## src/rtl/ccd_timing_gen.sv

```systemverilog
`default_nettype none
// ============================================================================
// Module      : ccd_timing_gen
// Description : Linear-CCD frame timing generator (ICG gate + SH shutter pulses)
// Revision    : 1.0 - initial release
// ============================================================================
module ccd_timing_gen #(
    parameter int CNT_W = 16,
    parameter int LEAD  = 5,
    parameter int TAIL  = 10
) (
    input  logic             clk,
    input  logic             rst_n,
    input  logic             enable,
    input  logic [CNT_W-1:0] cfg_sh_high,
    input  logic [CNT_W-1:0] cfg_sh_period,
    input  logic [7:0]       cfg_sh_count,
    output logic             sh,
    output logic             icg,
    output logic             frame_start,
    output logic             busy
);

    typedef enum logic [2:0] {
        S_IDLE = 3'd0,
        S_LEAD = 3'd1,
        S_SHP  = 3'd2,
        S_TAIL = 3'd3,
        S_GAP  = 3'd4
    } state_t;

    localparam logic [CNT_W-1:0] C_ONE     = CNT_W'(1);
    localparam logic [CNT_W-1:0] C_LEAD_M1 = CNT_W'(LEAD - 1);
    localparam logic [CNT_W-1:0] C_TAIL_M1 = CNT_W'(TAIL - 1);
    localparam logic [CNT_W-1:0] C_TAIL_P1 = CNT_W'(TAIL + 1);
    localparam logic [CNT_W:0]   C_TAIL_P1_X = (CNT_W+1)'(TAIL + 1);

    state_t           r_state;
    logic [CNT_W-1:0] r_cnt;
    logic [7:0]       r_pcnt;
    logic             r_first;
    logic [CNT_W-1:0] r_h_m1;
    logic [CNT_W-1:0] r_gapf_m1;
    logic [CNT_W-1:0] r_gap_m1;

    logic [CNT_W-1:0] w_h;
    logic [CNT_W:0]   w_pmin;
    logic [CNT_W-1:0] w_p;
    logic [7:0]       w_n_m1;
    logic             w_frame_end;
    logic             w_start;

    // Gap lengths are derived modulo 2^CNT_W; the true results always fit,
    // so an overflowing minimum period still yields the right phase lengths.
    always_comb begin
        w_h    = (cfg_sh_high == '0) ? C_ONE : cfg_sh_high;
        w_pmin = {1'b0, w_h} + C_TAIL_P1_X;
        w_p    = ({1'b0, cfg_sh_period} < w_pmin) ? w_pmin[CNT_W-1:0] : cfg_sh_period;
        w_n_m1 = (cfg_sh_count == 8'd0) ? 8'd0 : cfg_sh_count - 8'd1;
    end

    assign w_frame_end = (r_state == S_GAP) && (r_cnt == '0) && (r_pcnt == 8'd0);
    assign w_start     = enable && ((r_state == S_IDLE) || w_frame_end);

    always_ff @(posedge clk) begin
        if (!rst_n) begin
            r_state     <= S_IDLE;
            r_cnt       <= '0;
            r_pcnt      <= 8'd0;
            r_first     <= 1'b0;
            r_h_m1      <= '0;
            r_gapf_m1   <= '0;
            r_gap_m1    <= '0;
            sh          <= 1'b0;
            icg         <= 1'b1;
            frame_start <= 1'b0;
            busy        <= 1'b0;
        end else begin
            frame_start <= 1'b0;
            if (w_start) begin
                r_state     <= S_LEAD;
                r_cnt       <= C_LEAD_M1;
                r_pcnt      <= w_n_m1;
                r_first     <= 1'b1;
                r_h_m1      <= w_h - C_ONE;
                r_gapf_m1   <= w_p - w_h - C_TAIL_P1;
                r_gap_m1    <= w_p - w_h - C_ONE;
                sh          <= 1'b0;
                icg         <= 1'b0;
                frame_start <= 1'b1;
                busy        <= 1'b1;
            end else begin
                case (r_state)
                    S_IDLE: begin
                        busy <= 1'b0;
                    end
                    S_LEAD: begin
                        if (r_cnt == '0) begin
                            r_state <= S_SHP;
                            r_cnt   <= r_h_m1;
                            sh      <= 1'b1;
                        end else begin
                            r_cnt <= r_cnt - C_ONE;
                        end
                    end
                    S_SHP: begin
                        if (r_cnt == '0) begin
                            sh <= 1'b0;
                            // Only the first pulse is followed by the ICG tail.
                            if (r_first) begin
                                r_state <= S_TAIL;
                                r_cnt   <= C_TAIL_M1;
                            end else begin
                                r_state <= S_GAP;
                                r_cnt   <= r_gap_m1;
                            end
                        end else begin
                            r_cnt <= r_cnt - C_ONE;
                        end
                    end
                    S_TAIL: begin
                        if (r_cnt == '0) begin
                            r_state <= S_GAP;
                            r_cnt   <= r_gapf_m1;
                            r_first <= 1'b0;
                            icg     <= 1'b1;
                        end else begin
                            r_cnt <= r_cnt - C_ONE;
                        end
                    end
                    S_GAP: begin
                        if (r_cnt == '0) begin
                            if (r_pcnt != 8'd0) begin
                                r_pcnt  <= r_pcnt - 8'd1;
                                r_state <= S_SHP;
                                r_cnt   <= r_h_m1;
                                sh      <= 1'b1;
                            end else begin
                                r_state <= S_IDLE;
                                busy    <= 1'b0;
                                icg     <= 1'b1;
                            end
                        end else begin
                            r_cnt <= r_cnt - C_ONE;
                        end
                    end
                    default: begin
                        r_state <= S_IDLE;
                        sh      <= 1'b0;
                        icg     <= 1'b1;
                        busy    <= 1'b0;
                    end
                endcase
            end
        end
    end

endmodule
`default_nettype wire

```

## config.mk

```make
export PLATFORM = ihp-sg13g2
export DESIGN_NAME = ccd_timing_gen
export DESIGN_NICKNAME = d
export VERILOG_FILES = /design/src/rtl/ccd_timing_gen.sv
export SDC_FILE = /design/constraint.sdc
export NUM_CORES = 1
export LEC_CHECK = 0
export ABC_CLOCK_PERIOD_IN_PS = 6390
export BUFFER_PORTS_ARGS = -buffer_cell sg13g2_buf_4
export CORE_MARGIN = 24
export CORE_UTILIZATION = 40
export DETAILED_ROUTE_END_ITERATION = 8
export HOLD_SLACK_MARGIN = 0.12
export RECOVER_POWER = 100
export SETUP_SLACK_MARGIN = 0.3
export SLEW_MARGIN = 20
export SYNTH_ARGS = -nofsm -noshare
export SYNTH_HDL_FRONTEND = slang
export SYNTH_SLANG_ARGS = --single-unit
```

## constraint.sdc

```tcl
create_clock -name clk -period 6.39 [get_ports clk]
set_clock_uncertainty 0.2 [all_clocks]
set_input_delay 0.3195 -clock clk [delete_from_list [all_inputs] [get_ports clk]]
set_output_delay 0.3195 -clock clk [all_outputs]
set_load 0.1 [all_outputs]
```

==> Word level (Yosys, flattened, before mapping) <==
Cells that the tools add are included.
{ "totals": {"register_bits": 80, "in_bits": 43} }
{ "classes": {"order_cmp": 1, "eq_ne": 19, "n_bitwise": 3, "mux": 39, "n_addsub": 8, "n_reduce_logical": 29} }
{ "ops": {"columns": ["cell", "n"], "rows": [
  ["$mux W16", 8],
  ["$pmux W16 S4", 1],
  ["$sub A16 B1 Y16 const B", 3],
  ["$mux W8", 5],
  ["$logic_not A16 Y1", 2],
  ["$mux W3", 6],
  ["$add A16 B4 Y17 const B", 1],
  ["$lt A16 B17 Y1", 1],
  ["$logic_not A8 Y1", 2],
  ["$sub A16 B16 Y16", 1],
  ["$sub A16 B4 Y16 const B", 1],
  ["$sub A8 B1 Y8 const B", 2],
  ["$pmux W3 S5", 1],
  ["$reduce_and A5 Y1", 3],
  ["$mux W1", 14],
  ["$ne A3 B3 Y1 const B", 4],
  ["$ne A2 B1 Y1 const B", 4],
  ["$ne A2 B2 Y1 const B", 4],
  ["$reduce_bool A2 Y1", 4],
  ["$reduce_bool A8 Y1", 1],
  ["$eq A3 B2 Y1 const B", 2],
  ["$ne A3 B2 Y1 const B", 2],
  ["$reduce_and A2 Y1", 3],
  ["$reduce_and A3 Y1", 2],
  ["16 further kinds", 22]
]} }

==> Depth between registers and ports, before layout <==
Gate-level depths: netlist (run 1).
{ "logic_depth": {"depth_word": 7, "ltp_mapped": 25} }

==> Least setup slack after synthesis (run 1) <==
Ideal clock, no wire load.
{ "synth_path": {"path_kind": "input to register", "startpoint": "input cfg_sh_high[4]", "endpoint": "register r_gapf_m1[13]", "path_slack_ns": 2.746, "t_arrival_ns": 3.316, "setup_ns": 0.128, "cell_stages": 21, "n_path_buf": 3, "path_cell_list": "buf_8 nand4_1 a21o_1 nor4_2 mux2_1 nor4_2 inv_1 a21oi_1 buf_4 nor2_2 mux2_1 nor4_2 a21o_1 xnor2_1 nor4_2 and4_1 buf_8 mux2_1 a221oi_1 xnor2_1 a21oi_1"} }
{ "synth_via": {"elab_chain_len": 7} }
{ "synth_rtl": {"columns": ["element", "line", "source"], "rows": [
  ["start, declared", "15", "input logic [CNT_W-1:0] cfg_sh_high,"],
  ["$logic_not A16 Y1", "56", "w_h = (cfg_sh_high == '0) ? C_ONE : cfg_sh_high;"],
  ["$mux W16 *", "56", null],
  ["$add A16 B4 Y17", "57", "w_pmin = {1'b0, w_h} + C_TAIL_P1_X;"],
  ["$lt A16 B17 Y1", "58", "w_p = ({1'b0, cfg_sh_period} < w_pmin) ? w_pmin[CNT_W-1:0] : cfg_sh_period;"],
  ["$mux W16", "58", null],
  ["$sub A16 B16 Y16 *", "86", "r_gapf_m1 <= w_p - w_h - C_TAIL_P1;"],
  ["$sub A16 B4 Y16 *", "86", null],
  ["end signal, assigned", "86", null],
  ["end, declared", "43", "logic [CNT_W-1:0] r_gapf_m1;"]
]} }
Every way passes the cells marked *; elsewhere a longest branch is shown, timed or not.
A chain may end at the register's enable or synchronous reset.

==> Worst setup path in the final report (run 1) <==
{ "layout_path": {"startpoint": "input cfg_sh_high[14]", "endpoint": "register r_gap_m1[13]"} }
{ "layout_via": {"elab_chain_len": 7} }
{ "layout_rtl": {"columns": ["element", "line", "source"], "rows": [
  ["$logic_not A16 Y1", "56", null],
  ["$mux W16 *", "56", null],
  ["$add A16 B4 Y17", "57", null],
  ["$lt A16 B17 Y1", "58", null],
  ["$mux W16", "58", null],
  ["$sub A16 B16 Y16 *", "87", "r_gap_m1 <= w_p - w_h - C_ONE;"],
  ["$sub A16 B1 Y16 *", "87", null],
  ["end signal, assigned", "87", null],
  ["end, declared", "44", "logic [CNT_W-1:0] r_gap_m1;"]
]} }
Marks and branches as above.

==> results of run 1 <==
layout by cell type (no fill, tap or decap), types with 8 or more instances in the layout:
| master | n |
|---|---|
| dlygate4sd3_1 | 18 |
| nor2_1 | 87 |
| a221oi_1 | 17 |
| and2_1 | 45 |
| nand3_1 | 33 |
| buf_16 | 16 |
| or3_1 | 8 |
| buf_1 | 72 |
| xor2_1 | 16 |
| dfrbpq_1 | 79 |
| o21ai_1 | 117 |
| buf_4 | 41 |
| nor2b_1 | 28 |
| a21oi_1 | 92 |
| nor3_1 | 53 |
| a21o_1 | 21 |
| xnor2_1 | 48 |
| inv_1 | 36 |
| or2_1 | 17 |
| nand2b_1 | 28 |
| nand2_1 | 96 |
| mux2_1 | 8 |
| tiehi | 79 |
| a22oi_1 | 35 |
| nand4_1 | 19 |
| nor4_1 | 15 |
flip-flops by register name (all words and copies together), names as in the netlist:
| signal | count |
|---|---|
| r_gapf_m1 | 16 |
| r_gap_m1 | 15 |
| r_h_m1 | 16 |
| sh | 1 |
| r_cnt | 16 |
| busy | 1 |
| r_first | 1 |
| r_state | 3 |
| frame_start | 1 |
| r_pcnt | 8 |
| icg | 1 |
worst paths after layout:
check | cells past startpoint | slack, ns | endpoint
worst min-delay path | 2 | 0.12 | r_cnt[13]
worst max-delay path | 21 | 1.25 | r_gap_m1[13]
worst min register to register | 2 | 0.12 | r_cnt[13]
worst max register to register | 13 | 3.45 | r_gap_m1[6]
layer usage:
metal / track usage (%) / wire length [um] / vias to the layer above / share of wire [%]
Metal1: - / - / 3836 / -
Metal2: 16.9 / 13800 / 3241 / 51
Metal3: 11.7 / 12700 / 137 / 47
Metal4: 0 / 703 / 0 / 2.6
Metal5: 0 / 0 / - / 0
power groups by stage:
stage | registers [mW] | logic (mW) | clock network (mW)
final | 0.930 | 0.992 | 0.533
after global routing | 0.942 | 1.12 | 0.562
after CTS | 0.930 | 0.999 | 0.540
after detailed placement | 0.937 | 0.972 | 0
after global placement | 0.935 | 0.960 | 0
after floorplan | 0.940 | 0.752 | 0
cells in the mapped netlist:
library cell | count | area (um2)
nand4_1 | 19 | 207
nor3_2 | 4 | 65.3
and2_1 | 45 | 408
inv_2 | 1 | 7.26
nor2_2 | 2 | 21.8
tiehi | 1 | 7.26
and3_1 | 4 | 50.8
or2_1 | 17 | 154
or4_1 | 7 | 102
mux2_1 | 8 | 145
nor4_1 | 12 | 131
a22oi_1 | 35 | 380
nand2b_1 | 28 | 254
o21ai_1 | 117 | 1060
nor3_1 | 52 | 472
a21oi_2 | 6 | 87.1
or3_1 | 8 | 102
nand2_1 | 95 | 689
and4_1 | 4 | 58.1
buf_8 | 8 | 189
inv_4 | 1 | 10.9
nand2_2 | 2 | 21.8
nor2_1 | 87 | 631
a21o_1 | 21 | 267
buf_1 | 64 | 464
xor2_1 | 16 | 232
a221oi_1 | 17 | 247
nor2b_1 | 28 | 254
mux4_1 | 1 | 38.1
buf_4 | 11 | 160
nand3_1 | 33 | 299
nor4_2 | 9 | 196
nand3b_1 | 1 | 12.7
buf_2 | 10 | 90.7
a21oi_1 | 92 | 835
inv_1 | 35 | 191
xnor2_1 | 48 | 697
dfrbpq_1 | 79 | 3870
final cells by class:
class | count | share of cell area, %
tie | 79 | 3.85
sequential | 79 | 26.0
multi-input combinational | 818 | 54.2
clock buffer | 17 | 5.03
timing repair buffer | 131 | 9.48
inverter | 37 | 1.40
clock inverter | 1 | 0.0365
through the flow:
stage | cell area (um2) | hold slack, ns | cells
global placement | 13900 | 0.0757 | 1126
floorplan | 13700 | 0.0628 | 1106
CTS | 15000 | 0.124 | 1162
detailed placement | 13900 | 0.0801 | 1126
global route | 14900 | 0.138 | 1162
finish | 14900 | 0.122 | 1162
worst reg2reg max path, stage by stage, from the launching register on:
cell and delay, ns:
dfrbpq_1 0.19, nor4_1 0.19, nand2_1 0.15, or2_1 0.16, nor3_1 0.23, nand3_1 0.33
o21ai_1 0.26, nand3_1 0.16, buf_1 0.19, buf_1 0.18, buf_1 0.17, buf_1 0.18
o21ai_1 0.12, and2_1 0.10
cell families after synthesis:
kind of cell           Yosys count
AND/OR/NAND/NOR                457
AO/OA/AOI/OAI                  288
buffers and inverters          130
flip-flops                      79
XOR/XNOR                        64
multiplexers                     9
other                            1
repair_timing:
item,CTS,global route
hold endpoints to repair,22,0
gates resized for setup,0,0
hold buffers,18,0
==> out/results.ini, run 1 <==
[die]
die_h_um=229
nWellTaps=0
die_w_um=229
core_region_area_mm2=0.0321
start_util_pct=40.8
ioPinCount=47
fp.dieArea_mm2=0.0525
fp-row-count=47

[sta]
fin_crit_sh_pct=80.4
drv_fanout=1
drv_slew=0
setup_ws_ns=1.25
tns_ns=0
tightest_slew_ns=0.676
period_needed_ns=5.14
setup_viol=0
rsz0062_at_grt=false
relSlewSlack_pct=73.0
fmax_ghz=0.195
hold_violations=0

[worst_setup_path]
critical-path-top-delay-family=simple AND/OR/NAND/NOR gates
start_kind=primary input
path_buf_inv=3
cp_max_fo=7
worstPathCellList=dlygate4sd3_1, buf_1, nor4_1, nand4_1, nand4_1, nand3_1, a221oi_1, or2_1, a21oi_1, buf_1, o21ai_1, a221oi_1, nor4_1, a21o_1, xnor2_1, nor4_1, and4_1, a21oi_1, a221oi_1, xnor2_1, a21oi_1
worstSetupPathType=in2reg
slowest_delay_ns=0.58
worstPathRequired_ns=6.36
cp-end-kind=flop
cp_slowest_cell=nor4_1
crit_start=cfg_sh_high[14]
cp_data_arrival_time_ns=5.11
timing.rr.start=r_cnt[2]

[grt]
grt_pass1_wl_mm=44.0
grt_pass1_vias=7286
grt.total_usage_pct=7.02
antenna_found_initial=0
overflow=0
grt_start_max_net_pins=17

[worst_hold_path]
min_from=r_cnt[13]
min_path_type=reg2reg

[layout]
ff_latch_area_mm2=0.00387
nFillCells=2023
utilization_pct=46.3
multiInputGateArea_mm2=0.00808
drive_gt1_share_pct=6.71
layout.nets=1206
syn2layout_area_growth_pct=13.6
num_antenna_cells=0

[clock_tree]
cts-root-buf=buf_8
h-tree-depth=4
clock_latency_ns=0.30
path_clk_slew_ns=0.03
numCtsBuffers=17
clockBufferDepth=2
cts_tree=done
numClockSinks=79
cts_setup_buffers=0

[power]
p_int_mw=1.62
p_seq_share_pct=37.9
power_mw=2.45
clkPwrFrac_pct=21.7
p_sw_share_pct=33.8
p_switching_mw=0.830
powerDensity_mw_per_mm2=165
p_leak_nw=1140
pwr-share-comb_pct=40.4
peakVddDrop_v=0.00250

[place]
dp_slack_ns=1.74
place_congestion=0.485
dp_hpwl_mm=21.8
io_buffers=46

[yosys]
netlist_instances=1028
synth_xor_area_share_pct=7.09
yosysWarnings=1
syn_avg_cell_area_um2=12.8
synth_area_mm2=0.0131
synth.distinct_cells=38
synth_comb_area_leader=simple AND/OR/NAND/NOR gates
yosys.area_share.simple_pct=31.5
ys_seq_area_share_pct=29.5
synth_mux_area_share_pct=1.40
yosys_register_bits=79
synth-compound-area-share_pct=21.9

[run_status]
status=complete, but fails checks
violations=fanout limit

[route]
vias_per_cell=6.21
drt_wl_total_mm=27.1
first_pass_iters=4
vias=7214
antenna_left=0
wire_per_inst_um=23.4
first_iter_violations=547
route.detailed.drc=0

[job]
maxCapViolations=0

No activity file was read; power rests on OpenSTA's default activity.
==> run 2: changes to the inputs <==
ABC_CLOCK_PERIOD_IN_PS = 4900   (was 6390)
clock period = 4.9 ns   (was 6.39 ns; I/O delays follow)
==> out/results.ini, run 2 (synthesis gave the netlist of run 1 again) <==
[power]
clkPwrFrac_pct=21.7
peakVddDrop_v=0.00291
p_seq_share_pct=37.9
p_sw_share_pct=33.7
powerDensity_mw_per_mm2=211
pwr-share-comb_pct=40.3
p_leak_nw=1130
power_mw=3.20
p_int_mw=2.12
p_switching_mw=1.08

[die]
fp.dieArea_mm2=0.0525
nWellTaps=0
die_h_um=229
core_region_area_mm2=0.0321
die_w_um=229
ioPinCount=47
fp-row-count=47
start_util_pct=40.8

[route]
vias_per_cell=6.14
drt_wl_total_mm=27.4
route.detailed.drc=0
antenna_left=0
top_layer=Metal4
wl_metal2_mm=14.0
vias=7238
wl_metal4_um=786
first_pass_iters=5
wire_per_inst_um=23.2
wl_metal3_mm=12.6
first_iter_violations=512

[grt]
overflow=0
grt.total_usage_pct=7.07
antenna_found_initial=0
grt_pass1_vias=7206
grt_pass1_wl_mm=44.4
grt_start_max_net_pins=17

[layout]
num_antenna_cells=0
layout.nets=1222
layout_commonest_cell=o21ai_1
reg_top3=r_cnt: 16 flops, r_gapf_m1: 16 flops, r_h_m1: 16 flops
syn2layout_area_growth_pct=15.4
nFillCells=2018
multiInputGateArea_mm2=0.00811
drive_gt1_share_pct=6.96
ff_latch_area_mm2=0.00387
layout_common_cells=o21ai_1, nand2_1, a21oi_1

[sta]
period_needed_ns=4.44
hold_violations=0
drv_slew=0
rsz0062_at_grt=true
tightest_slew_ns=0.444
relSlewSlack_pct=82.3
drv_fanout=1
fin_crit_sh_pct=90.6
setup_ws_ns=0.461
setup_viol=0
tns_ns=0
fmax_ghz=0.225

[worst_setup_path]
start_kind=primary input
cp_max_fo=8
worstPathRequired_ns=4.88
cp_data_arrival_time_ns=4.42
worstSetupPathType=in2reg
cp-end-kind=flop

[run_status]
status=complete, but fails checks
violations=fanout limit

[clock_tree]
clock_latency_ns=0.29
cts-root-buf=buf_8
path_clk_slew_ns=0.03
ctsResizeCount=0
numCtsBuffers=17
h-tree-depth=4
clockBufferDepth=2
numClockSinks=79
cts_tree=done

[worst_hold_path]
min_path_type=reg2reg

[job]
maxCapViolations=0

[place]
place_congestion=0.486
io_buffers=46
dp_hpwl_mm=21.9
dp_slack_ns=0.336

[run 2: changes by cell type in the layout (fill, tap and decap cells not counted)]
cell,delta
nand2_1,-1
nand2_2,+1
buf_1,+7
dlygate4sd3_1,+9
nor4_1,-2
nor3_1,-1
nor3_2,+1
nor4_2,+2
[run 2: repair_timing]
action | 4_1_cts | 5_1_grt
setup buffers | 0 | 6
endpoints found under the setup margin | 0 | 2
hold buffers | 27 | 0
endpoints found under the hold margin | 34 | 0
[run 2: routing by layer]
layer | track usage [%] | up-vias
Metal1 | - | 3854
Metal2 | 16.9 | 3246
Metal3 | 11.8 | 138
Metal4 | 0.202 | 0
Metal5 | 0 | -
[run 2: final timing paths]
path / startpoint / end / cells after the start / slack, ns
worst min register to register: r_gapf_m1[15] / r_gapf_m1[15] / 1 / 0.12
worst max register to register: r_cnt[2] / r_gap_m1[15] / 12 / 1.55
worst max-delay path: cfg_sh_high[14] / r_gap_m1[15] / 22 / 0.46
worst min-delay path: r_gapf_m1[15] / r_gapf_m1[15] / 1 / 0.12
[run 2: metrics by stage]
stage               instances  utilization (%)  hold WS [ns]  area, um2
floorplan                1106                -        0.0628      13700
global placement         1127             43.3        0.0776      13900
detailed placement       1127             43.3        0.0804      13900
CTS                      1172             47.1         0.120      15100
global route             1178             47.0         0.136      15100
finish                   1178             47.0         0.121      15100
[run 2: power groups by stage]
stage | clock network [mW] | logic [mW] | registers [mW]
after detailed placement | 0 | 1.26 | 1.22
after global routing | 0.730 | 1.45 | 1.23
after CTS | 0.706 | 1.30 | 1.21
final | 0.694 | 1.29 | 1.21
after global placement | 0 | 1.25 | 1.22
after floorplan | 0 | 0.980 | 1.23
[run 2: critical path: stages]
cell           delay [ns]
dlygate4sd3_1        0.36
buf_1                0.15
nor4_2               0.25
nand4_1              0.26
nand4_1              0.11
nand3_1              0.10
a221oi_1             0.23
o21ai_1              0.16
o21ai_1              0.18
buf_1                0.20
a21o_1               0.14
a221oi_1             0.08
nor4_2               0.24
a21o_1               0.25
a22oi_1              0.13
nor3_2               0.27
a21o_1               0.14
a22oi_1              0.15
xor2_1               0.15
a221oi_1             0.14
a21o_1               0.10
dlygate4sd3_1        0.36
[run 2: cell type report]
| cell class | count | area share, % |
|---|---|---|
| tie cells | 79 | 3.79 |
| flip-flops and latches | 79 | 25.6 |
| clock inverters | 1 | 0.0360 |
| inverters | 37 | 1.38 |
| clock buffers | 17 | 4.95 |
| repair buffers | 147 | 10.6 |
| multi-input cells | 818 | 53.6 |
==> run 3: changes to the inputs <==
CORE_MARGIN = unset   (was 24)
MAX_ROUTING_LAYER = Metal4   (was unset)
==> out/results.ini, run 3 (synthesis gave the netlist of run 1 again) <==
[sta]
whs_ns=0.120
setup_ws_ns=0.452
fin_crit_sh_pct=90.8
relSlewSlack_pct=75.7
hold_violations=0
drv_fanout=1
setup_viol=0
drv_slew=0
fmax_ghz=0.225
tightest_slew_ns=0.609
tns_ns=0
period_needed_ns=4.45
rsz0062_at_grt=false

[worst_setup_path]
worstPathCellList=dlygate4sd3_1, buf_4, nor4_2, nand4_1, nand4_1, nand3_1, a221oi_1, o21ai_1, o21ai_1, buf_1, nand2_1, buf_1, o21ai_1, nand2_1, a21o_1, xnor2_1, nor4_1, and4_1, a21oi_1, a221oi_1, xnor2_1, a21oi_1
crit_cells=22
crit_top_cell=o21ai_1
reg2reg_slack_ns=1.85
ff2ff_path_depth=14
cp_slowest_cell=nor4_1
worstPathRequired_ns=4.87
cp-end-kind=flop
cp_data_arrival_time_ns=4.42
path_buf_inv=4
r2r_end=r_gapf_m1[2]
worstSetupPathType=in2reg
timing.rr.start=r_cnt[2]
slowest_delay_ns=0.55
cp_max_fo=8
start_kind=primary input
critical-path-top-delay-family=simple AND/OR/NAND/NOR gates

[grt]
antenna_found_initial=0
overflow=0
grt_start_max_net_pins=17
grt_pass1_wl_mm=43.6
grt.total_usage_pct=10.7
grt_pass1_vias=7190

[layout]
nFillCells=2039
layout_common_cells=o21ai_1, nand2_1, a21oi_1
syn2layout_area_growth_pct=14.9
drive_gt1_share_pct=6.91
multiInputGateArea_mm2=0.00809
ff_latch_area_mm2=0.00387
layout_commonest_cell=o21ai_1
reg_top3=r_cnt: 16 flops, r_gapf_m1: 16 flops, r_h_m1: 16 flops
num_antenna_cells=0
layout.nets=1216
design_area_mm2=0.0151

[worst_hold_path]
hold_depth=1
holdPathEnd=r_gapf_m1[15]
min_path_type=reg2reg
min_from=r_gapf_m1[15]

[clock_tree]
path_clk_slew_ns=0.03
h-tree-depth=4
numClockSinks=79
cts_tree=done
cts-root-buf=buf_8
clockBufferDepth=2
ctsResizeCount=0
clock_latency_ns=0.30
numCtsBuffers=17

[power]
peakVddDrop_v=0.00317
p_leak_nw=1120
power_mw=3.20
powerDensity_mw_per_mm2=212

[die]
die_w_um=216
ioPinCount=47
die_h_um=216
start_util_pct=40.9
fp-row-count=47
nWellTaps=0
core_region_area_mm2=0.0321
fp.dieArea_mm2=0.0467

[place]
dp_hpwl_mm=21.6
placed_cell_area_mm2=0.0139
dp_slack_ns=0.332
io_buffers=46
place_congestion=0.639

[route]
vias=7323
first_iter_violations=420
wl_metal2_mm=14.0
antenna_left=0
vias_per_cell=6.25
route.detailed.drc=0
wire_per_inst_um=23.2
drt_wl_total_mm=27.2
first_pass_iters=4
wl_metal3_mm=12.3
wl_metal4_um=934

[run_status]
violations=fanout limit
status=complete, but fails checks

[job]
maxCapViolations=0

-- run 3: changes by cell type in the layout (fill, tap and decap cells not counted), sizes merged --
| cell | before | now |
|---|---|---|
| buf | 137 | 133 |
| dlygate4sd3 | 27 | 25 |
-- run 3: worst reg2reg max path, delay by kind of cell, from the launching register on --
| kind | cells | stage delay (ns) |
|---|---|---|
| compound gates | 2 | 0.37 |
| buf+inv | 5 | 0.80 |
| flops | 1 | 0.19 |
| simple gates | 7 | 1.37 |
-- run 3: worst max-delay path by stage --
stage,from,endpoint,slack (ns)
2_1_floorplan,cfg_sh_high[4],r_gapf_m1[13],1.33
5_1_grt,cfg_sh_high[5],r_gap_m1[13],0.16
4_1_cts,cfg_sh_high[14],r_gapf_m1[13],0.50
6_report,cfg_sh_high[14],r_gap_m1[13],0.45
3_3_place_gp,cfg_sh_high[5],r_gapf_m1[13],0.47
3_5_place_dp,cfg_sh_high[5],r_gapf_m1[13],0.33
-- run 3: timing repair --
action	4_1_cts	5_1_grt
endpoints found under the setup margin	0	1
setup buffers	0	3
endpoints found under the hold margin	33	0
hold buffers	25	0
-- run 3: area by class of cell --
type | count | area share (%)
Clock inverter | 1 | 0.0362
Multi-Input combinational cell | 818 | 53.8
Clock buffer | 17 | 4.98
Tie cell | 79 | 3.81
Sequential cell | 79 | 25.7
Inverter | 37 | 1.39
Timing Repair Buffer | 141 | 10.3
-- run 3: report_power, final --
| part | switching [mW] | internal, mW |
|---|---|---|
| Sequential | 0.0795 | 1.13 |
| Clock | 0.203 | 0.489 |
| Combinational | 0.790 | 0.499 |
-- run 3: per-stage QoR --
stage               cells  utilization (%)
CTS                  1169             47.1
global route         1172             47.0
floorplan            1106                -
global placement     1126             43.4
finish               1172             47.0
detailed placement   1126             43.4
-- run 3: layer usage --
metal / track usage (%) / share of wire, %
Metal3: 12.3 / 45
Metal4: 0.00936 / 3.4
Metal2: 19.2 / 52
Metal5: - / 0
